This design was run with modified .lib files in place of the original ASAP7 PDK's. Gate delays, capacitances and power were changed (see the excerpt below), so these are not the results of the original ASAP7. The PDK's .lef, .gds and wire RC files are unchanged.

<file path="config.mk">
export PLATFORM = asap7
export DESIGN_NAME = fill_cmd_dispatch_flat
export DESIGN_NICKNAME = d
export VERILOG_FILES = /design/src/rtl/fill_cmd_dispatch_if.sv /design/src/rtl/fill_cmd_dispatch.sv /design/src/flat_wrapper.sv
export SDC_FILE = /design/constraint.sdc
export NUM_CORES = 1
export LEC_CHECK = 0
export BUFFER_PORTS_ARGS = -buffer_cell BUFx2_ASAP7_75t_R
export CORE_ASPECT_RATIO = 1.75
export CORE_UTILIZATION = 36
export CORNER = WC
export CTS_CLUSTER_SIZE = 20
export DETAILED_ROUTE_END_ITERATION = 16
export PLACE_DENSITY_LB_ADDON = 0.3
export SLEW_MARGIN = 20
export SYNTH_ARGS = -nofsm -noshare
export SYNTH_HDL_FRONTEND = slang
export SYNTH_SLANG_ARGS = --single-unit
export WC_NLDM_LIB_FILES = /design/modified/asap7sc7p5t_AO_RVT_SS_nldm_211120.lib /design/modified/asap7sc7p5t_INVBUF_RVT_SS_nldm_220122.lib /design/modified/asap7sc7p5t_OA_RVT_SS_nldm_211120.lib /design/modified/asap7sc7p5t_SIMPLE_RVT_SS_nldm_211120.lib /design/modified/asap7sc7p5t_SEQ_RVT_SS_nldm_220123.lib
</file>
<file path="constraint.sdc">
# times in ps, capacitances in fF
create_clock -name clk -period 680 [get_ports clk]
set_input_delay 34 -clock clk [delete_from_list [all_inputs] [get_ports clk]]
set_output_delay 34 -clock clk [all_outputs]
set_load 10 [all_outputs]
</file>
<file path="src/rtl/fill_cmd_dispatch_if.sv">
// Fill command dispatch bus: CPU command write side plus frame filler handshake.
interface fill_cmd_dispatch_if;
  // CPU command write port
  logic        cmd_wr_en;
  logic [23:0] cmd_color;
  logic [31:0] cmd_frame_base;
  logic        cmd_full;
  logic        cmd_overflow;
  // Frame filler request port
  logic        ff_valid;
  logic [23:0] ff_color;
  logic [31:0] ff_frame_base;
  logic        ff_ready;
  // Status
  logic        busy;
  logic [15:0] fills_done;

  // Dispatcher side
  modport slave (
    input  cmd_wr_en,
    input  cmd_color,
    input  cmd_frame_base,
    input  ff_ready,
    output cmd_full,
    output cmd_overflow,
    output ff_valid,
    output ff_color,
    output ff_frame_base,
    output busy,
    output fills_done
  );

  // CPU / filler side
  modport master (
    output cmd_wr_en,
    output cmd_color,
    output cmd_frame_base,
    output ff_ready,
    input  cmd_full,
    input  cmd_overflow,
    input  ff_valid,
    input  ff_color,
    input  ff_frame_base,
    input  busy,
    input  fills_done
  );
endinterface

</file>
<file path="src/rtl/fill_cmd_dispatch.sv">
// Fill command dispatcher: queues CPU fill commands and hands them one at a
// time to the frame filler, counting completed fills.
module fill_cmd_dispatch #(
  parameter int unsigned DEPTH = 4  // power of two, >= 2
) (
  input  logic              clk,
  input  logic              rst,
  fill_cmd_dispatch_if.slave bus
);

  localparam int unsigned AW = (DEPTH > 1) ? $clog2(DEPTH) : 1;
  localparam int unsigned CW = AW + 1;
  localparam int unsigned FW = 16;

  typedef struct packed {
    logic [31:0] frame_base;
    logic [23:0] color;
  } cmd_t;

  typedef enum logic [1:0] {
    ST_IDLE      = 2'd0,
    ST_ISSUE     = 2'd1,
    ST_WAIT_DONE = 2'd2
  } state_t;

  cmd_t            mem_q [DEPTH];
  logic [AW-1:0]   wr_ptr_q, wr_ptr_d;
  logic [AW-1:0]   rd_ptr_q, rd_ptr_d;
  logic [CW-1:0]   count_q, count_d;
  state_t          state_q;
  logic            ff_valid_q;
  logic [23:0]     ff_color_q;
  logic [31:0]     ff_frame_base_q;
  logic [FW-1:0]   fills_done_q;
  logic            overflow_q;

  logic            full_c;
  logic            push_c;
  logic            pop_c;
  cmd_t            wr_cmd_c;
  cmd_t            head_c;

  // Full is decoded from registered occupancy, so a write in the same cycle
  // as a pop from a full queue is still dropped.
  assign full_c   = (count_q == CW'(DEPTH));
  assign push_c   = bus.cmd_wr_en && !full_c;
  assign pop_c    = (state_q == ST_IDLE) && (count_q != '0) && bus.ff_ready;
  assign wr_cmd_c = '{frame_base: bus.cmd_frame_base, color: bus.cmd_color};
  assign head_c   = mem_q[rd_ptr_q];

  // Next pointer and occupancy values; pointers wrap naturally at DEPTH.
  always_comb begin
    wr_ptr_d = wr_ptr_q;
    rd_ptr_d = rd_ptr_q;
    count_d  = count_q;
    if (push_c) begin
      wr_ptr_d = wr_ptr_q + AW'(1);
    end
    if (pop_c) begin
      rd_ptr_d = rd_ptr_q + AW'(1);
    end
    count_d = count_q + CW'(push_c) - CW'(pop_c);
  end

  // Queue pointers and occupancy.
  always_ff @(posedge clk or posedge rst) begin
    if (rst) begin
      wr_ptr_q <= '0;
      rd_ptr_q <= '0;
      count_q  <= '0;
    end else begin
      wr_ptr_q <= wr_ptr_d;
      rd_ptr_q <= rd_ptr_d;
      count_q  <= count_d;
    end
  end

  // Queue storage; contents are qualified by occupancy so need no reset.
  always_ff @(posedge clk) begin
    if (push_c) begin
      mem_q[wr_ptr_q] <= wr_cmd_c;
    end
  end

  // Sticky overflow: any write that finds the queue full.
  always_ff @(posedge clk or posedge rst) begin
    if (rst) begin
      overflow_q <= 1'b0;
    end else if (bus.cmd_wr_en && full_c) begin
      overflow_q <= 1'b1;
    end
  end

  // Dispatch FSM: present head entry, wait for filler to take it, then for it to finish.
  always_ff @(posedge clk or posedge rst) begin
    if (rst) begin
      state_q         <= ST_IDLE;
      ff_valid_q      <= 1'b0;
      ff_color_q      <= '0;
      ff_frame_base_q <= '0;
      fills_done_q    <= '0;
    end else begin
      unique case (state_q)
        ST_IDLE: begin
          if (pop_c) begin
            state_q         <= ST_ISSUE;
            ff_valid_q      <= 1'b1;
            ff_color_q      <= head_c.color;
            ff_frame_base_q <= head_c.frame_base;
          end
        end
        ST_ISSUE: begin
          // Filler drops ready when it starts working on the request.
          if (!bus.ff_ready) begin
            state_q    <= ST_WAIT_DONE;
            ff_valid_q <= 1'b0;
          end
        end
        ST_WAIT_DONE: begin
          if (bus.ff_ready) begin
            state_q      <= ST_IDLE;
            fills_done_q <= fills_done_q + FW'(1);
          end
        end
        default: begin
          state_q    <= ST_IDLE;
          ff_valid_q <= 1'b0;
        end
      endcase
    end
  end

  assign bus.cmd_full      = full_c;
  assign bus.cmd_overflow  = overflow_q;
  assign bus.ff_valid      = ff_valid_q;
  assign bus.ff_color      = ff_color_q;
  assign bus.ff_frame_base = ff_frame_base_q;
  assign bus.busy          = (count_q != '0) || (state_q != ST_IDLE);
  assign bus.fills_done    = fills_done_q;

endmodule

</file>
<file path="src/flat_wrapper.sv">
// flat-port wrapper written by rule: the top's interface ports become plain ports
module fill_cmd_dispatch_flat 
#(
  parameter int unsigned DEPTH = 4                       
)
  (clk, rst, bus_cmd_wr_en, bus_cmd_color, bus_cmd_frame_base, bus_ff_ready, bus_cmd_full, bus_cmd_overflow, bus_ff_valid, bus_ff_color, bus_ff_frame_base, bus_busy, bus_fills_done);
  fill_cmd_dispatch_if bus_i ();
  input  logic clk;
  input  logic rst;
  input wire logic [$bits(bus_i.cmd_wr_en)-1:0] bus_cmd_wr_en;
  input wire logic [$bits(bus_i.cmd_color)-1:0] bus_cmd_color;
  input wire logic [$bits(bus_i.cmd_frame_base)-1:0] bus_cmd_frame_base;
  input wire logic [$bits(bus_i.ff_ready)-1:0] bus_ff_ready;
  output wire logic [$bits(bus_i.cmd_full)-1:0] bus_cmd_full;
  output wire logic [$bits(bus_i.cmd_overflow)-1:0] bus_cmd_overflow;
  output wire logic [$bits(bus_i.ff_valid)-1:0] bus_ff_valid;
  output wire logic [$bits(bus_i.ff_color)-1:0] bus_ff_color;
  output wire logic [$bits(bus_i.ff_frame_base)-1:0] bus_ff_frame_base;
  output wire logic [$bits(bus_i.busy)-1:0] bus_busy;
  output wire logic [$bits(bus_i.fills_done)-1:0] bus_fills_done;
  assign bus_i.cmd_wr_en = bus_cmd_wr_en;
  assign bus_i.cmd_color = bus_cmd_color;
  assign bus_i.cmd_frame_base = bus_cmd_frame_base;
  assign bus_i.ff_ready = bus_ff_ready;
  assign bus_cmd_full = bus_i.cmd_full;
  assign bus_cmd_overflow = bus_i.cmd_overflow;
  assign bus_ff_valid = bus_i.ff_valid;
  assign bus_ff_color = bus_i.ff_color;
  assign bus_ff_frame_base = bus_i.ff_frame_base;
  assign bus_busy = bus_i.busy;
  assign bus_fills_done = bus_i.fills_done;
  fill_cmd_dispatch #(.DEPTH(DEPTH)) u_core (.clk(clk), .rst(rst), .bus(bus_i));
endmodule
</file>
<file path="asap7_excerpts/config.mk">
# Some lines of asap7/config.mk
# A value set with ?= is a default, which the design's own settings replace.
export DONT_USE_CELLS          = *x1p*_ASAP7* *xp*_ASAP7*
export DONT_USE_CELLS          += SDF* ICG*
export IO_PLACER_H             ?= M4
export IO_PLACER_V             ?= M5
export PLACE_DENSITY ?= 0.60
export MIN_ROUTING_LAYER       ?= M2
export MIN_CLK_ROUTING_LAYER   ?= M4
export MAX_ROUTING_LAYER       ?= M7
</file>
<file path="asap7_excerpts/tech.lef">
# Some lines of asap7/lef/asap7_tech_1x_201209.lef
LAYER M2
  TYPE ROUTING ;
  DIRECTION HORIZONTAL ;
  WIDTH 0.018 ;
  PITCH 0.045 0.036 ;
END M2
LAYER M3
  TYPE ROUTING ;
  DIRECTION VERTICAL ;
  PITCH 0.036 ;
  WIDTH 0.018 ;
END M3
LAYER M4
  TYPE ROUTING ;
  DIRECTION HORIZONTAL ;
  PITCH 0.048 ;
  WIDTH 0.024 ;
END M4
LAYER M5
  TYPE ROUTING ;
  DIRECTION VERTICAL ;
  PITCH 0.048 ;
  WIDTH 0.024 ;
END M5
LAYER M6
  TYPE ROUTING ;
  DIRECTION HORIZONTAL ;
  PITCH 0.064 ;
  WIDTH 0.032 ;
END M6
LAYER M7
  TYPE ROUTING ;
  DIRECTION VERTICAL ;
  PITCH 0.064 ;
  WIDTH 0.032 ;
  TYPE ROUTING ;
  DIRECTION VERTICAL ;
END M7
# Some lines of asap7/lef/asap7sc7p5t_28_R_1x_220121a.lef
SITE asap7sc7p5t
  CLASS CORE ;
  SIZE 0.054 BY 0.270 ;
END asap7sc7p5t
</file>
<file path="asap7_excerpts/setRC.tcl">
# Some lines of asap7/setRC.tcl
# Resistance in kohm and capacitance in fF, per um of wire. Final timing uses extracted values instead.
set_layer_rc -layer M2 -resistance 4.62311E-02 -capacitance 1.84542E-01
set_layer_rc -layer M3 -resistance 3.63251E-02 -capacitance 1.53955E-01
set_layer_rc -layer M4 -resistance 2.03083E-02 -capacitance 1.89434E-01
set_layer_rc -layer M5 -resistance 1.93005E-02 -capacitance 1.71593E-01
set_layer_rc -layer M6 -resistance 1.18619E-02 -capacitance 1.76146E-01
set_layer_rc -layer M7 -resistance 1.25311E-02 -capacitance 1.47030E-01
set_wire_rc -signal -resistance 3.23151E-02 -capacitance 1.73323E-01
set_wire_rc -clock -resistance 5.13971E-02 -capacitance 1.44549E-01
</file>
<file path="asap7_excerpts/modified/cells.lib">
/* modified .lib (not the original values) */
/* An excerpt, not the whole library; the values are the modified ones that the flow read. It holds,
   for a selection of cell families, the type with the most total area after synthesis of the first
   run. Some cells of the worst setup path after synthesis of the first run are included. Some of
   that path's arcs have their delay table, with only the index points near the path's slews and
   loads. Where several tables fit an arc's edges, the slowest sets its delay; tables that set no
   delay on this path are left out. Further tables are examples, with their first few index points
   only. Units and nominal conditions, the same in each file, are given once. Everything else is
   left out. */
/* /design/modified/asap7sc7p5t_AO_RVT_SS_nldm_211120.lib (modified) */
library (asap7sc7p5t_AO_RVT_SS_nldm_211120) {
  delay_model : table_lookup;
  capacitive_load_unit (1,ff);
  leakage_power_unit : "1pW";
  time_unit : "1ps";
  voltage_unit : "1V";
  input_threshold_pct_fall : 50;
  input_threshold_pct_rise : 50;
  nom_voltage : 0.63;
  output_threshold_pct_fall : 50;
  output_threshold_pct_rise : 50;
  slew_lower_threshold_pct_fall : 10;
  slew_lower_threshold_pct_rise : 10;
  slew_upper_threshold_pct_fall : 90;
  slew_upper_threshold_pct_rise : 90;
  lu_table_template (delay_template_7x7_x1) {
    variable_1 : input_net_transition;
    variable_2 : total_output_net_capacitance;
  }
  power_lut_template (power_template_7x7_x1) {
    variable_1 : input_transition_time;
    variable_2 : total_output_net_capacitance;
  }
  cell (AO21x1_ASAP7_75t_R) {
    area : 0.08748;
    leakage_power () {
      value : 2584.82;
    }
    pin (Y) {
      direction : output;
      function : "(A1 * A2) + (B)";
      timing () {
        related_pin : "A1";
        timing_sense : positive_unate;
        timing_type : combinational;
        cell_rise (delay_template_7x7_x1) {
          index_1 ("5, 10");
          index_2 ("0.72, 1.44");
          values ( \
            "18.8884, 22.9077", \
            "19.855, 23.8767" \
          );
        }
      }
      internal_power () {
        related_pin : "B";
        when : "(!A1 * !A2)";
        rise_power (power_template_7x7_x1) {
          index_1 ("5, 10, 20");
          index_2 ("0.72, 1.44");
          values ( \
            "0.0850444, 0.0878343", \
            "0.082581, 0.0854788", \
            "0.0780516, 0.0806156" \
          );
        }
      }
    }
    pin (A1) {
      direction : input;
      capacitance : 0.545376;
    }
    pin (A2) {
      direction : input;
      capacitance : 0.559947;
    }
    pin (B) {
      direction : input;
      capacitance : 0.560889;
    }
  }
}
/* /design/modified/asap7sc7p5t_INVBUF_RVT_SS_nldm_220122.lib (modified) */
library (asap7sc7p5t_INVBUF_RVT_SS_nldm_211120) {
  lu_table_template (delay_template_7x7_x1) {
    variable_1 : input_net_transition;
    variable_2 : total_output_net_capacitance;
  }
  cell (BUFx2_ASAP7_75t_R) {
    area : 0.0729;
    leakage_power () {
      value : 3583.21;
    }
    pin (Y) {
      direction : output;
      function : "A";
      timing () {
        related_pin : "A";
        timing_sense : positive_unate;
        timing_type : combinational;
        cell_fall (delay_template_7x7_x1) {
          index_1 ("20, 40");
          index_2 ("2.88, 5.76, 11.52, 23.04");
          values ( \
            "25.1967, 30.4898, 40.2062, 59.0499", \
            "29.9125, 35.1846, 44.8002, 63.5999" \
          );
        }
      }
    }
    pin (A) {
      direction : input;
      capacitance : 0.51663;
    }
  }
  cell (INVx1_ASAP7_75t_R) {
    area : 0.04374;
    leakage_power () {
      value : 1371.89;
    }
    pin (Y) {
      direction : output;
      function : "!A";
      timing () {
        related_pin : "A";
        timing_sense : negative_unate;
        timing_type : combinational;
        cell_rise (delay_template_7x7_x1) {
          index_1 ("5, 10");
          index_2 ("0.72, 1.44, 2.88");
          values ( \
            "9.73731, 14.3308, 23.4011", \
            "11.4714, 16.0966, 25.1773" \
          );
        }
      }
    }
    pin (A) {
      direction : input;
      capacitance : 0.520889;
    }
  }
}
/* /design/modified/asap7sc7p5t_OA_RVT_SS_nldm_211120.lib (modified) */
library (asap7sc7p5t_OA_RVT_SS_nldm_211120) {
  lu_table_template (delay_template_7x7_x1) {
    variable_1 : input_net_transition;
    variable_2 : total_output_net_capacitance;
  }
  cell (OA211x2_ASAP7_75t_R) {
    area : 0.11664;
    leakage_power () {
      value : 2110.04;
    }
    pin (Y) {
      direction : output;
      function : "(A1 * B * C) + (A2 * B * C)";
    }
    pin (A1) {
      direction : input;
      capacitance : 0.524921;
    }
    pin (A2) {
      direction : input;
      capacitance : 0.558427;
    }
    pin (B) {
      direction : input;
      capacitance : 0.423333;
    }
    pin (C) {
      direction : input;
      capacitance : 0.435181;
    }
  }
  cell (OA21x2_ASAP7_75t_R) {
    area : 0.10206;
    pin (Y) {
      direction : output;
      function : "(A1 * B) + (A2 * B)";
      timing () {
        related_pin : "A2";
        timing_sense : positive_unate;
        timing_type : combinational;
        cell_fall (delay_template_7x7_x1) {
          index_1 ("40, 80");
          index_2 ("1.44, 2.88");
          values ( \
            "58.9905, 65.6867", \
            "72.1735, 79.1213" \
          );
        }
      }
    }
    pin (A1) {
      direction : input;
      capacitance : 0.595086;
    }
    pin (A2) {
      direction : input;
      capacitance : 0.629792;
    }
    pin (B) {
      direction : input;
      capacitance : 0.616665;
    }
  }
}
/* /design/modified/asap7sc7p5t_SIMPLE_RVT_SS_nldm_211120.lib (modified) */
library (asap7sc7p5t_SIMPLE_RVT_SS_nldm_211120) {
  lu_table_template (delay_template_7x7_x1) {
    variable_1 : input_net_transition;
    variable_2 : total_output_net_capacitance;
  }
  power_lut_template (power_template_7x7_x1) {
    variable_1 : input_transition_time;
    variable_2 : total_output_net_capacitance;
  }
  cell (AND2x2_ASAP7_75t_R) {
    area : 0.08748;
    pin (Y) {
      direction : output;
      function : "(A * B)";
      timing () {
        related_pin : "B";
        timing_sense : positive_unate;
        timing_type : combinational;
        cell_fall (delay_template_7x7_x1) {
          index_1 ("10, 20, 40");
          index_2 ("1.44, 2.88");
          values ( \
            "37.6668, 43.5457", \
            "42.1357, 48.0117", \
            "51.1372, 56.9056" \
          );
        }
      }
    }
    pin (A) {
      direction : input;
      capacitance : 0.545945;
    }
    pin (B) {
      direction : input;
      capacitance : 0.598273;
    }
  }
  cell (AND3x1_ASAP7_75t_R) {
    area : 0.08748;
    leakage_power () {
      value : 2171.23;
    }
    pin (Y) {
      direction : output;
      function : "(A * B * C)";
      internal_power () {
        related_pin : "C";
        rise_power (power_template_7x7_x1) {
          index_1 ("5, 10");
          index_2 ("0.72, 1.44");
          values ( \
            "0.0823864, 0.0854479", \
            "0.0804203, 0.0834138" \
          );
        }
      }
    }
    pin (A) {
      direction : input;
      capacitance : 0.669375;
    }
    pin (B) {
      direction : input;
      capacitance : 0.623582;
    }
    pin (C) {
      direction : input;
      capacitance : 0.622618;
    }
  }
  cell (FAx1_ASAP7_75t_R) {
    area : 0.20412;
    leakage_power () {
      value : 3879.99;
    }
    pin (CON) {
      direction : output;
      function : "(!A * !B) + (!A * !CI) + (!B * !CI)";
      timing () {
        related_pin : "B";
        timing_sense : negative_unate;
        timing_type : combinational;
        when : "(!A * CI)";
        cell_rise (delay_template_7x7_x1) {
          index_1 ("20, 40");
          index_2 ("0.72, 1.44, 2.88");
          values ( \
            "35.271, 44.8425, 63.7825", \
            "41.2688, 50.8346, 69.5097" \
          );
        }
      }
    }
    pin (SN) {
      direction : output;
      function : "(A * B * !CI) + (A * !B * CI) + (!A * B * CI) + (!A * !B * !CI)";
    }
    pin (A) {
      direction : input;
      capacitance : 1.51328;
    }
    pin (B) {
      direction : input;
      capacitance : 1.65579;
    }
    pin (CI) {
      direction : input;
      capacitance : 1.25649;
    }
  }
  cell (NAND2x1_ASAP7_75t_R) {
    area : 0.08748;
    leakage_power () {
      value : 1366.67;
    }
    pin (Y) {
      direction : output;
      function : "(!A) + (!B)";
      timing () {
        related_pin : "B";
        timing_sense : negative_unate;
        timing_type : combinational;
        cell_fall (delay_template_7x7_x1) {
          index_1 ("20, 40, 80, 160");
          index_2 ("2.88, 5.76");
          values ( \
            "24.6196, 37.7799", \
            "31.8155, 45.273", \
            "42.0538, 58.9216", \
            "55.218, 78.665" \
          );
        }
      }
    }
    pin (A) {
      direction : input;
      capacitance : 1.23012;
    }
    pin (B) {
      direction : input;
      capacitance : 1.22951;
    }
  }
  cell (NOR2x1_ASAP7_75t_R) {
    area : 0.08748;
    leakage_power () {
      value : 2353.4;
    }
    pin (Y) {
      direction : output;
      function : "(!A * !B)";
      timing () {
        related_pin : "A";
        timing_sense : negative_unate;
        timing_type : combinational;
        cell_rise (delay_template_7x7_x1) {
          index_1 ("5, 10, 20");
          index_2 ("0.72, 1.44");
          values ( \
            "16.8731, 22.4997", \
            "18.8479, 24.5163", \
            "22.2667, 27.9774" \
          );
        }
      }
    }
    pin (A) {
      direction : input;
      capacitance : 1.02482;
    }
    pin (B) {
      direction : input;
      capacitance : 1.04166;
    }
  }
  cell (OR3x1_ASAP7_75t_R) {
    area : 0.08748;
    leakage_power () {
      value : 1057.53;
    }
    pin (Y) {
      direction : output;
      function : "(A) + (B) + (C)";
      timing () {
        related_pin : "A";
        timing_sense : positive_unate;
        timing_type : combinational;
        cell_rise (delay_template_7x7_x1) {
          index_1 ("5, 10, 20");
          index_2 ("0.72, 1.44");
          values ( \
            "20.7909, 26.0579", \
            "22.6757, 27.9687", \
            "26.4345, 31.6994" \
          );
        }
      }
    }
    pin (A) {
      direction : input;
      capacitance : 0.680982;
    }
    pin (B) {
      direction : input;
      capacitance : 0.63352;
    }
    pin (C) {
      direction : input;
      capacitance : 0.634166;
    }
  }
  cell (TIEHIx1_ASAP7_75t_R) {
    area : 0.04374;
    leakage_power () {
      value : 1.06081;
    }
    pin (H) {
      direction : output;
      function : "1";
    }
  }
  cell (XNOR2x2_ASAP7_75t_R) {
    area : 0.16038;
    leakage_power () {
      value : 2984.76;
    }
    pin (Y) {
      direction : output;
      function : "(A * B) + (!A * !B)";
      timing () {
        related_pin : "B";
        timing_sense : negative_unate;
        timing_type : combinational;
        when : "!A";
        cell_fall (delay_template_7x7_x1) {
          index_1 ("40, 80");
          index_2 ("1.44, 2.88");
          values ( \
            "76.0931, 83.046", \
            "85.6753, 92.5881" \
          );
        }
      }
    }
    pin (A) {
      direction : input;
      capacitance : 1.06459;
    }
    pin (B) {
      direction : input;
      capacitance : 1.01337;
    }
  }
}
/* /design/modified/asap7sc7p5t_SEQ_RVT_SS_nldm_220123.lib (modified) */
library (asap7sc7p5t_SEQ_RVT_SS_nldm_220123) {
  lu_table_template (delay_template_7x7) {
    variable_1 : input_net_transition;
    variable_2 : total_output_net_capacitance;
  }
  power_lut_template (passive_power_template_7x1) {
    variable_1 : input_transition_time;
  }
  cell (DFFASRHQNx1_ASAP7_75t_R) {
    area : 0.37908;
    pin (QN) {
      direction : output;
      function : "IQN";
      timing () {
        related_pin : "CLK";
        timing_sense : non_unate;
        timing_type : rising_edge;
        cell_rise (delay_template_7x7) {
          index_1 ("5, 10, 20");
          index_2 ("2.88, 5.76, 11.52");
          values ( \
            "66.9468, 82.3439, 109.111", \
            "68.2253, 83.6218, 110.391", \
            "70.7974, 86.1941, 112.961" \
          );
        }
      }
    }
    pin (CLK) {
      direction : input;
      capacitance : 0.577196;
    }
    pin (D) {
      direction : input;
      capacitance : 0.701989;
    }
    pin (RESETN) {
      direction : input;
      capacitance : 0.936353;
    }
    pin (SETN) {
      direction : input;
      capacitance : 1.36513;
    }
    ff (IQN,IQNN) {
      clear : "!SETN";
      clocked_on : "CLK";
      next_state : "!D";
      preset : "!RESETN";
    }
  }
  cell (DFFHQNx1_ASAP7_75t_R) {
    area : 0.2916;
    leakage_power () {
      value : 5761.28;
    }
    pin (QN) {
      direction : output;
      function : "IQN";
    }
    pin (CLK) {
      direction : input;
      capacitance : 0.594029;
      internal_power () {
        when : "(!D * !QN)";
        fall_power (passive_power_template_7x1) {
          index_1 ("5, 10");
          values ( \
            "0.816857, 0.81305" \
          );
        }
      }
    }
    pin (D) {
      direction : input;
      capacitance : 0.697886;
    }
    ff (IQN,IQNN) {
      clocked_on : "CLK";
      next_state : "!D";
    }
  }
}
</file>
Results with the modified .lib:
## After elaboration in Yosys (flattened, before gate mapping)

Memories as Yosys holds them, arrays and structs flattened. A register that Yosys moved wholly into a read port is not among the register bits.
Index checks and enable logic that the tools add are counted.
W data, S select, Z words.

| operators by class | value |
|---|---|
| add/sub/neg operators | 5 |
| equal/unequal tests | 6 |
| muxes and demuxes | 9 |
| bitwise operators | 1 |
| reduce and logical (&&, ||, !) cells | 13 |

Operator list:

| kind | number |
|---|---|
| $add A16 B1 Y16 const B | 1 |
| $mux W2 | 3 |
| $pmux W2 S3 | 1 |
| $reduce_and A3 Y1 | 2 |
| $add A2 B1 Y2 const B | 2 |
| $logic_and A1 B1 Y1 | 4 |
| $mux W1 | 4 |
| $ne A2 B2 Y1 const B | 2 |
| $reduce_and A2 Y1 | 2 |
| $add A3 B1 Y3 | 1 |
| $eq A3 B3 Y1 const B | 1 |
| $pmux W1 S3 | 1 |
| $reduce_bool A3 Y1 | 1 |
| $sub A3 B1 Y3 | 1 |
| $eq A2 B1 Y1 const B | 1 |
| $eq A2 B2 Y1 const B | 1 |
| $logic_not A2 Y1 | 1 |
| $ne A2 B1 Y1 const B | 1 |
| $reduce_bool A2 Y1 | 1 |
| $logic_not A1 Y1 | 1 |
| $logic_or A1 B1 Y1 | 1 |
| $not A1 Y1 | 1 |

| word-level totals | value |
|---|---|
| register bits | 27 |
| bits in writable memories | 224 |
| input bits | 60 |
| output and inout port bits | 76 |
| memories | 1 |

Memories:

| memory | depth | width | rd ports | clocked after memory_dff | wr ports | line | text |
|---|---|---|---|---|---|---|---|
| u_core.mem_q | 4 | 56 | 1 | 1 | 1 | fill_cmd_dispatch.sv:26 | `cmd_t mem_q [DEPTH];` |

## Longest topological paths before layout

Gate-level depths: netlist of the first run.

| depth | value |
|---|---|
| depth in word-level cells | 5 |
| depth in mapped cells | 9 |

## Least setup slack after synthesis of the first run

OpenSTA, ideal clock, no wires.

| timing | value |
|---|---|
| path kind | reg2reg |
| start | reg u_core.count_q[0] |
| end | reg u_core.count_q[2] |
| setup time | 24.5 ps |
| arrival time | 469.2 ps |
| required time | 655.5 ps |
| slack | 186.3 ps |
| cell stages (with the launch flop) | 9 |
| path through | DFFASRHQNx1 > NAND2x1 > OA21x2 > BUFx2 > BUFx2 > AND2x2 > FAx1 > XNOR2x2 > XNOR2x2 |

| between the ends | value |
|---|---|
| word-level cells in the longest chain between the ends | 5 |
| elaborated cells on any way between the ends | 8 |
| those cells by class | 2 x add/sub; 1 x eq/ne; 5 x reduce/logical |

RTL lines:

| item | line | text |
|---|---|---|
| start: declaration | fill_cmd_dispatch.sv:29 | `logic [CW-1:0] count_q, count_d;` |
| start signal: assignment | fill_cmd_dispatch.sv:74 | `count_q <= count_d;` |
| $eq A3 B3 Y1 | fill_cmd_dispatch.sv:45 | `assign full_c = (count_q == CW'(DEPTH));` |
| $logic_not A1 Y1 | fill_cmd_dispatch.sv:46 | `assign push_c = bus.cmd_wr_en && !full_c;` |
| $logic_and A1 B1 Y1 | fill_cmd_dispatch.sv:46 |  |
| $add A3 B1 Y3 | fill_cmd_dispatch.sv:62 | `count_d = count_q + CW'(push_c) - CW'(pop_c);` |
| $sub A3 B1 Y3 * | fill_cmd_dispatch.sv:62 |  |
| net u_core.count_d[2] | fill_cmd_dispatch.sv:29 |  |

The timed path passes the listed nets; every way through them passes the cells marked *.
A chain may end at the register's enable or synchronous reset.

## Final worst setup path of the first run

| timing | value |
|---|---|
| start | reg u_core.wr_ptr_q[1] |
| end | mem u_core.mem_q[2][32] (netlist bit) |

RTL lines:

| item | line | text |
|---|---|---|
| start: declaration | fill_cmd_dispatch.sv:27 | `logic [AW-1:0] wr_ptr_q, wr_ptr_d;` |
| start signal: assignment | fill_cmd_dispatch.sv:72 | `wr_ptr_q <= wr_ptr_d;` |
| end: declaration | fill_cmd_dispatch.sv:26 |  |

No word-level cell before the write port.

## The excerpt's cells in the synthesized netlist of the first run

Instances and area:

| cell | number | area (sq um) |
|---|---|---|
| DFFHQNx1 | 224 | 65.318 |
| DFFASRHQNx1 | 83 | 31.464 |
| AO21x1 | 292 | 25.544 |
| AND3x1 | 149 | 13.035 |
| NOR2x1 | 116 | 10.148 |
| INVx1 | 219 | 9.579 |
| BUFx2 | 112 | 8.165 |
| AND2x2 | 72 | 6.299 |
| OA211x2 | 50 | 5.832 |
| NAND2x1 | 51 | 4.461 |
| OA21x2 | 25 | 2.552 |
| OR3x1 | 29 | 2.537 |
| XNOR2x2 | 15 | 2.406 |
| FAx1 | 1 | 0.204 |
| TIEHIx1 | 1 | 0.044 |
| types not in the excerpt (13) | 58 | 9.987 |
| total | 1497 | 197.574 |

## Cell delays on the worst setup path before layout of the first run

OpenSTA, ideal clock, no wires.

| launch | value |
|---|---|
| path kind | reg2reg |
| launch clock arrival | 0.0 ps |

Arcs:

| cell | timing arc | edges | input slew (ps) | fanout | load (fF) | cell delay (ps) |
|---|---|---|---|---|---|---|
| DFFASRHQNx1 | CLK->QN | rise->rise | 0.0 | 5 | 3.94 | 71.3 |
| NAND2x1 | B->Y | rise->fall | 52.7 | 7 | 4.53 | 43.4 |
| OA21x2 | A2->Y | fall->fall | 55.3 | 5 | 2.63 | 69.6 |
| BUFx2 | A->Y | fall->fall | 31.3 | 10 | 5.93 | 33.4 |
| BUFx2 | A->Y | fall->fall | 24.4 | 10 | 6.26 | 32.4 |
| AND2x2 | B->Y | fall->fall | 25.4 | 1 | 1.66 | 45.5 |
| FAx1 | B->CON | fall->rise | 21.6 | 1 | 1.01 | 39.7 |
| XNOR2x2 | B->Y | rise->fall | 62.9 | 1 | 0.91 | 79.0 |
| XNOR2x2 | B->Y | fall->rise | 20.5 | 1 | 0.70 | 54.9 |

| end of the path | value |
|---|---|
| arrival time | 469.2 ps |
| required time | 655.5 ps |
| slack | 186.3 ps |

Results with the modified .lib:
==> impl_metrics.ini, run 1 <==
[yosys]
synth.top_cell.area_share_pct = 33.1
avgSynthCellArea_um2 = 0.132
synth_seq_cells = 307
synth.area.top_cells = DFFHQNx1 33%, DFFASRHQNx1 16%, AO21x1 13%
ys_warn_count = 1
synth.top_cells.by_count = 292 x AO21x1, 224 x DFFHQNx1, 219 x INVx1
yosysTopAreaCell = DFFHQNx1
ys.flop_type = DFFHQNx1
synth.most_common_cell = AO21x1
synthesis.area_um2 = 198
synth_sequential_area_ratio_pct = 49.0
post_synth_num_cell_types = 28
synthArstFlopShare_pct = 27.0
synthCells = 1497

[hold_path]
hold_path_class = input pin to register

[floorplan]
die_h_um = 33.0
die_w_um = 19.7
row_count = 114
io_pins = 136
die_area_um2 = 650
coreArea_um2 = 544
initial_core_util_pct = 36.4

[cts]
cts_tree = built
post_cts.repair.setup_buffers = 0
clk_pin_slew_ps = 16
clock_latency_ps = 85
h-tree-depth = 1
cts-buffers-inserted = 19
cts-root-buf = BUFx8
clock_sinks = 307
clock_path_buffers = 3

[cells_and_area]
drive_above_1_share_pct = 27.4
area_delta_synth_final_pct = 15.3
fillCellCount = 2746
fin_nets = 1823
diodes = 0

[sta]
grt_setup_unrepaired = false
slew_viol_final = 0
hold_violations = 0
worstMarginPinSlew_ps = 229
slew_headroom_pct = 28.4
fin_skew_ps = 9.84
fin_setup_tns_ps = 0
fin_ws_ps = 167
finalSetupViolations = 0
min_period_ps = 513
fmax_ghz = 1.95
period_share_pct = 75.4

[global_routing]
grt_first_pass_wirelength_um = 6950
grt_max_degree = 91
overflow = 0
grt_use_total_pct = 8.35
grt_pass1_vias = 12800

[place]
place_congestion = 0.534
hpwl_um = 2620
place_ws_ps = 174
port_buffers = 135

[outcome]
status = complete, no violations

[setup_path]
required_ps = 744
worstPathArrival_ps = 576
r2r_slack_ps = 167
critPathMaxFanout = 57
start_kind = register
worstSetupPathType = register to register
crit_path_end_kind = register

[power_and_ir_drop]
p_per_area_mw_per_mm2 = 13800
p_leak_uw = 3.91
worst_ir_drop_vdd_uv = 3910

[routing]
ant_nets = 0
vias = 13700
wire_per_inst_um = 2.27
drt_iter0_drc = 265
drcViolationCount = 0
avgViaCountPerCell = 6.82
drt-total-wl_um = 4550
firstDrtPassIters = 3

[run]
drv_cap = 0
-- layout by cell type (no fill, tap or decap), types with 9 or more instances in the layout --
master,n
AO21x1,292
NAND2x1,51
OA211x2,50
TIEHIx1,83
INVx1,216
OR3x1,29
NOR2x1,116
OA21x2,25
BUFx16f,16
BUFx3,9
AOI221x1,33
BUFx2,267
AND2x2,72
XNOR2x2,15
DFFHQNx1,224
DFFASRHQNx1,83
AND3x1,149
-- routing by layer --
metal | GRT usage (%) | wire (um) | vias to the layer above
M1 | - | - | 5327
M2 | 19.0 | 1740 | 7557
M3 | 18.3 | 2310 | 699
M4 | 1.48 | 399 | 76
M5 | 1.59 | 97 | 0
M6 | 0 | 0 | 0
M7 | 0 | 0 | -
-- critical path: stages, from the launching register on --
cell,delay (ps)
DFFASRHQNx1,73
BUFx2,80
INVx4,116
NAND2x1,60
BUFx2,93
AO21x1,44
-- registers in the layout, summed over array words and instances (netlist names) --
register,count
u_core.bus.ff_color,24
u_core.mem_q,224
u_core.bus.ff_frame_base,32
u_core.rd_ptr_q,2
u_core.state_q,2
u_core.bus.cmd_overflow,1
u_core.count_q,3
u_core.bus.fills_done,16
u_core.wr_ptr_q,2
u_core.bus.ff_valid,1
-- power by group --
part / leakage, uW / total, uW / internal (uW) / switching (uW)
sequential: 1.62 / 1570 / 1440 / 134
combinational: 2.00 / 1210 / 544 / 668
clock: 0.290 / 353 / 180 / 172
-- per-stage QoR --
step | power [uW] | cells | area (um^2) | hold slack, ps | util (%)
after floorplan | 2650 | 1579 | 201 | 44.1 | -
after detailed placement | 2800 | 1853 | 212 | 61.6 | 39.0
final | 3140 | 2003 | 228 | 2.74 | 41.9
after global placement | 2790 | 1853 | 212 | 61.0 | 39.0
after CTS | 3150 | 2001 | 228 | 0.0258 | 41.9
after global routing | 3220 | 2003 | 228 | 0.0281 | 41.9
-- path summary, 6_finish.rpt --
check | from | end | cells after the start
worst max-delay path | u_core.wr_ptr_q[1] | u_core.mem_q[2][32] | 5
worst min-delay path | bus_cmd_frame_base[28] | u_core.mem_q[0][52] | 3
worst max register to register | u_core.wr_ptr_q[1] | u_core.mem_q[2][32] | 5
worst min register to register | u_core.bus.ff_valid | u_core.bus.ff_valid | 1
max in group asynchronous | rst | u_core.bus.ff_frame_base[25] | 5
min in group asynchronous | rst | u_core.bus.ff_color[17] | 4
-- cell families (layout without fill, tap and decap cells) --
logic type / after synthesis / after routing / share of synthesized area [%]
compound gates: 404 / 404 / 20.8
fa+ha+maj: 1 / 1 / 0.103
simple gates: 429 / 429 / 19.1
xor+xnor: 22 / 22 / 1.82
buf+inv: 333 / 529 / 9.08
flops: 307 / 307 / 49.0
other cells: 1 / 83 / 0.0221
-- final cells by class --
class / count / area (um^2) / area share [%]
Tie cell: 83 / 3.63 / 1.59
Clock inverter: 3 / 0.481 / 0.211
Inverter: 219 / 9.71 / 4.26
Timing Repair Buffer: 276 / 20.6 / 9.07
Clock buffer: 31 / 7.04 / 3.09
Sequential cell: 307 / 96.8 / 42.5
Tap cell: 228 / 6.65 / 2.92
Multi-Input combinational cell: 856 / 82.8 / 36.4
-- repair_timing --
action	CTS	global route
endpoints found under the hold margin	139	6
gates resized for setup	0	0
setup endpoints to repair	0	0
hold buffers	114	2
No activity file was read; power rests on OpenSTA's default activity.
==> run 2, diff against run 1 <==
Settings changed: ABC_AREA set to 1.
Clock period 680 ps to 480 ps, I/O delays scaled along.
Results with the modified .lib:
==> impl_metrics.ini, run 2 <==
[global_routing]
grt_max_degree = 58
grt_first_pass_wirelength_um = 6230
overflow = 0
grt_use_total_pct = 7.28
grt_pass1_vias = 12300

[power_and_ir_drop]
internal_power_uw = 3080
p_sw_uw = 1430
p_leak_uw = 4.08
clkPwrFrac_pct = 10.9
p_sw_share_pct = 31.6
p_per_area_mw_per_mm2 = 19700
worst_ir_drop_vdd_uv = 5270
p_comb_share_pct = 39.3
power_frac_seq_pct = 49.8

[yosys]
post_synth_num_cell_types = 30
synth.top_cells.by_count = 328 x NOR2x1, 298 x AO21x1, 224 x DFFHQNx1
synth.most_common_cell = NOR2x1
synth_seq_cells = 307
synth_sequential_area_ratio_pct = 49.2
synth.area.top_cells = DFFHQNx1 33%, DFFASRHQNx1 16%, NOR2x1 15%
synthArstFlopShare_pct = 27.0
avgSynthCellArea_um2 = 0.138
ys.flop_type = DFFHQNx1
synthesis.area_um2 = 197
ys_warn_count = 1
synthCells = 1430
synth.top_cell.area_share_pct = 33.2
yosysTopAreaCell = DFFHQNx1

[setup_path]
worstPathArrival_ps = 504
crit_path_end_kind = register
start_kind = register
required_ps = 551
worstSetupPathType = register to register
critPathMaxFanout = 3

[run]
drv_cap = 0

[cts]
clock_sinks = 307
clock_path_buffers = 3
cts_resized = 0
post_cts.repair.setup_buffers = 0
cts-buffers-inserted = 19
h-tree-depth = 1
clk_pin_slew_ps = 18
cts-root-buf = BUFx8
cts_tree = built
hold_buffers = 117
clock_latency_ps = 82

[sta]
period_share_pct = 90.2
fin_setup_tns_ps = 0
min_period_ps = 433
fmax_ghz = 2.31
grt_setup_unrepaired = false
slew_viol_final = 0
worstMarginPinSlew_ps = 186
fin_ws_ps = 47.3
finalSetupViolations = 0
hold_violations = 0
slew_headroom_pct = 41.9
fin_skew_ps = 8.24

[cells_and_area]
layout.cells.non_filler = 1971
design_area_um2 = 229
layout_common_cells = 328 x NOR2x1, 298 x AO21x1, 275 x BUFx2
regMostFlops = u_core.mem_q
postLayoutCoreUtil_pct = 42.3
fin_nets = 1792
diodes = 0
area_delta_synth_final_pct = 16.6
final_common_cell = NOR2x1
drive_above_1_share_pct = 25.0
largest_reg_flops = 224
fillCellCount = 2719

[hold_path]
hold_path_class = input pin to register

[routing]
drt_iter0_drc = 236
drcViolationCount = 0
avgViaCountPerCell = 6.37
vias = 12600
wire_per_inst_um = 1.97
firstDrtPassIters = 4
ant_nets = 0
drt-total-wl_um = 3880

[floorplan]
row_count = 114
coreArea_um2 = 542
io_pins = 136
die_area_um2 = 648
die_h_um = 32.9
die_w_um = 19.7
initial_core_util_pct = 36.3

[place]
port_buffers = 135
place_congestion = 0.528
place_ws_ps = 51.0
dp_cells = 1817
hpwl_um = 2580
placed_area_um2 = 213

[outcome]
status = complete, no violations
[run 2: cell count changes in the layout (fill, tap and decap cells not counted), sizes merged, moves of 23 or more]
cell / previous run / this run
AND3: 149 / 4
AND2: 72 / 5
AOI221: 33 / 0
INV: 221 / 131
AOI21: 1 / 37
AO22: 0 / 23
OA211: 50 / 1
AOI22: 1 / 33
NOR2: 116 / 332
OR3: 29 / 1
OA21: 25 / 72
[run 2: critical path: stages (launching register included)]
cell and delay, ps:
DFFASRHQNx1 81, NAND2x2 37, INVx1 22, NAND2x1 40
NAND2x2 24, NOR2x1 42, INVx1 25, AOI21x1 15
INVx1 16, FAx1 37, XNOR2x2 82
[run 2: final cells by class]
class                           count  area (um^2)  area share (%)
Tap cell                          228         6.65            2.90
Multi-Input combinational cell    894         86.1            37.5
Tie cell                           83         3.63            1.58
Clock inverter                      1        0.102          0.0445
Inverter                          130         5.83            2.54
Sequential cell                   307         96.8            42.2
Timing Repair Buffer              296         23.4            10.2
Clock buffer                       32         7.00            3.05
[run 2: power by group through the flow]
stage	Combinational [uW]	Clock (uW)	Sequential [uW]
floorplan	1590	0	2260
global placement	1760	0	2270
detailed placement	1770	0	2280
CTS	1790	500	2250
global route	1870	517	2270
finish	1780	491	2250
[run 2: cell families after synthesis]
logic type               count (synthesis)  synth area share (%)
adder cells (fa/ha/maj)                  1                 0.104
other                                    1                0.0222
XOR/XNOR                                14                  1.14
buffers and inverters                  228                  7.07
AND/OR/NAND/NOR                        392                  17.9
AO/OA/AOI/OAI                          487                  24.6
flip-flops                             307                  49.2
[run 2: stage by stage]
stage | power [uW] | hold WS [ps]
floorplan | 3850 | 33.5
global placement | 4040 | 53.0
detailed placement | 4050 | 52.6
CTS | 4540 | 0.507
global route | 4650 | 0.306
finish | 4520 | 5.05
[run 2: path summary, 6_finish.rpt]
check	slack, ps	to	start	depth (start not counted)
min reg2reg	62	u_core.bus.fills_done[13]	u_core.bus.fills_done[13]	1
max in group asynchronous	382	u_core.bus.ff_frame_base[18]	rst	7
min in group asynchronous	18	u_core.bus.cmd_overflow	rst	6
min	5	u_core.mem_q[1][7]	bus_cmd_color[7]	4
max reg2reg	47	u_core.count_q[2]	u_core.count_q[1]	10
max	47	u_core.count_q[2]	u_core.count_q[1]	10
[run 2: metal layers]
| layer | up-vias | global-route usage (%) | wire length, um |
|---|---|---|---|
| M5 | 0 | 1.57 | 102 |
| M6 | 0 | 0 | 0 |
| M2 | 6902 | 16.1 | 1550 |
| M7 | - | 0 | 0 |
| M3 | 423 | 16.1 | 2000 |
| M1 | 5143 | - | - |
| M4 | 82 | 1.35 | 221 |
==> run 3, diff against run 2 <==
Settings changed: BUFFER_PORTS_ARGS -buffer_cell BUFx2_ASAP7_75t_R to unset, DONT_BUFFER_PORTS set to 1, MAX_ROUTING_LAYER set to M5.
Clock period 480 ps to 490 ps, I/O delays scaled along.
Results with the modified .lib:
==> impl_metrics.ini, run 3 (same netlist as run 2, synthesis figures left out) <==
[cts]
clk_pin_slew_ps = 19
cts-root-buf = BUFx8
cts_resized = 0
cts-buffers-inserted = 19
cts_tree = built
clock_sinks = 307
clock_path_buffers = 3
post_cts.repair.setup_buffers = 0
h-tree-depth = 1
hold_buffers = 282
clock_latency_ps = 84

[cells_and_area]
fin_nets = 1822
final_common_cell = NOR2x1
design_area_um2 = 232
regMostFlops = u_core.mem_q
seq_area_um2 = 96.8
drive_above_1_share_pct = 26.2
largest_reg_flops = 224
fillCellCount = 2670
diodes = 0
layout_common_cells = 328 x NOR2x1, 303 x BUFx2, 298 x AO21x1
area_delta_synth_final_pct = 17.7
multiInputGateArea_um2 = 86.1

[routing]
drcViolationCount = 0
ant_nets = 0
drt-total-wl_um = 4060
firstDrtPassIters = 4
drt_iter0_drc = 233
wire_per_inst_um = 2.03
vias = 12800
avgViaCountPerCell = 6.40

[global_routing]
grt_first_pass_wirelength_um = 6380
grt_use_total_pct = 9.84
grt_max_degree = 74
overflow = 0
grt_pass1_vias = 12500

[sta]
slew_headroom_pct = 31.2
finalSetupViolations = 0
period_share_pct = 92.8
fin_setup_tns_ps = 0
slew_viol_final = 0
fmax_ghz = 2.20
holdWs_ps = 3.27
grt_setup_unrepaired = false
min_period_ps = 455
hold_violations = 0
fin_skew_ps = 11.3
worstMarginPinSlew_ps = 220

[hold_path]
hold_path_class = input pin to register
hp-start = bus_cmd_color[15]

[place]
hpwl_um = 2570
place_congestion = 0.566
placed_area_um2 = 204
port_buffers = 0

[outcome]
status = complete, no violations

[setup_path]
crit_path_top_delay_cell = DFFASRHQNx1
critPathMaxFanout = 12
worstSetupPathType = register to register
worst_r2r_startpoint = u_core.count_q[1]
worstPathArrival_ps = 528
path_cells = NAND2x2 -> NOR2x2 -> NOR2x2 -> NAND2x2 -> NOR2x2 -> BUFx3 -> NOR2x1 -> AO21x1 -> BUFx2
critPathLaunch = u_core.count_q[1]
path_delay_family = simple AND/OR/NAND/NOR gates
crit_path_end_kind = register
path_buf_inv = 2
required_ps = 563
cpMostUsedCell = NOR2x2
start_kind = register
cp_slowest_stage_delay_ps = 81

[power_and_ir_drop]
p_per_area_mw_per_mm2 = 19200
worst_ir_drop_vdd_uv = 5960
p_leak_uw = 4.12

[run]
drv_cap = 0

[floorplan]
initial_core_util_pct = 36.3
row_count = 114
die_h_um = 32.9
die_w_um = 19.7
io_pins = 136
die_area_um2 = 648
coreArea_um2 = 542
-- run 3: layout make-up --
type	instances	share of cell area, %
Clock buffer	31	3.06
Clock inverter	2	0.176
Inverter	130	2.52
Multi-Input combinational cell	894	37.2
Sequential cell	307	41.8
Tap cell	228	2.87
Tie cell	83	1.57
Timing Repair Buffer	326	10.9
-- run 3: tightest hold or removal path, cell delays in order --
cell and delay (ps):
BUFx2 15, BUFx2 17, BUFx2 21, AO21x1 24
-- run 3: final timing paths --
kind,endpoint,slack [ps],depth (start not counted)
setup / recovery,u_core.mem_q[1][41],35,9
hold / removal,u_core.mem_q[1][15],3,4
setup reg to reg,u_core.mem_q[1][41],35,9
hold reg to reg,u_core.bus.fills_done[13],62,1
max in group asynchronous,u_core.bus.ff_color[16],374,5
min in group asynchronous,u_core.bus.ff_frame_base[7],25,5
-- run 3: metal layers --
layer	GRT usage, %	up-vias	wire (um)
M7	-	-	0
M2	16.2	7073	1570
M4	1.36	84	253
M6	-	0	0
M3	17.0	448	2110
M1	-	5203	-
M5	1.76	0	123
-- run 3: where the power goes --
group	switching, uW	leakage (uW)	internal, uW
logic	962	2.22	800
clock network	238	0.290	251
registers	212	1.60	1990
-- run 3: stage by stage --
step / utilization, % / instances / power [uW] / setup slack, ps
6_report: 42.7 / 2001 / 4460 / 35.2
5_1_grt: 42.7 / 2001 / 4580 / 13.1
4_1_cts: 42.7 / 2001 / 4480 / 30.2
3_5_place_dp: 37.6 / 1686 / 3890 / 52.6
3_3_place_gp: 37.6 / 1686 / 3880 / 60.8
2_1_floorplan: - / 1512 / 3770 / 61.8
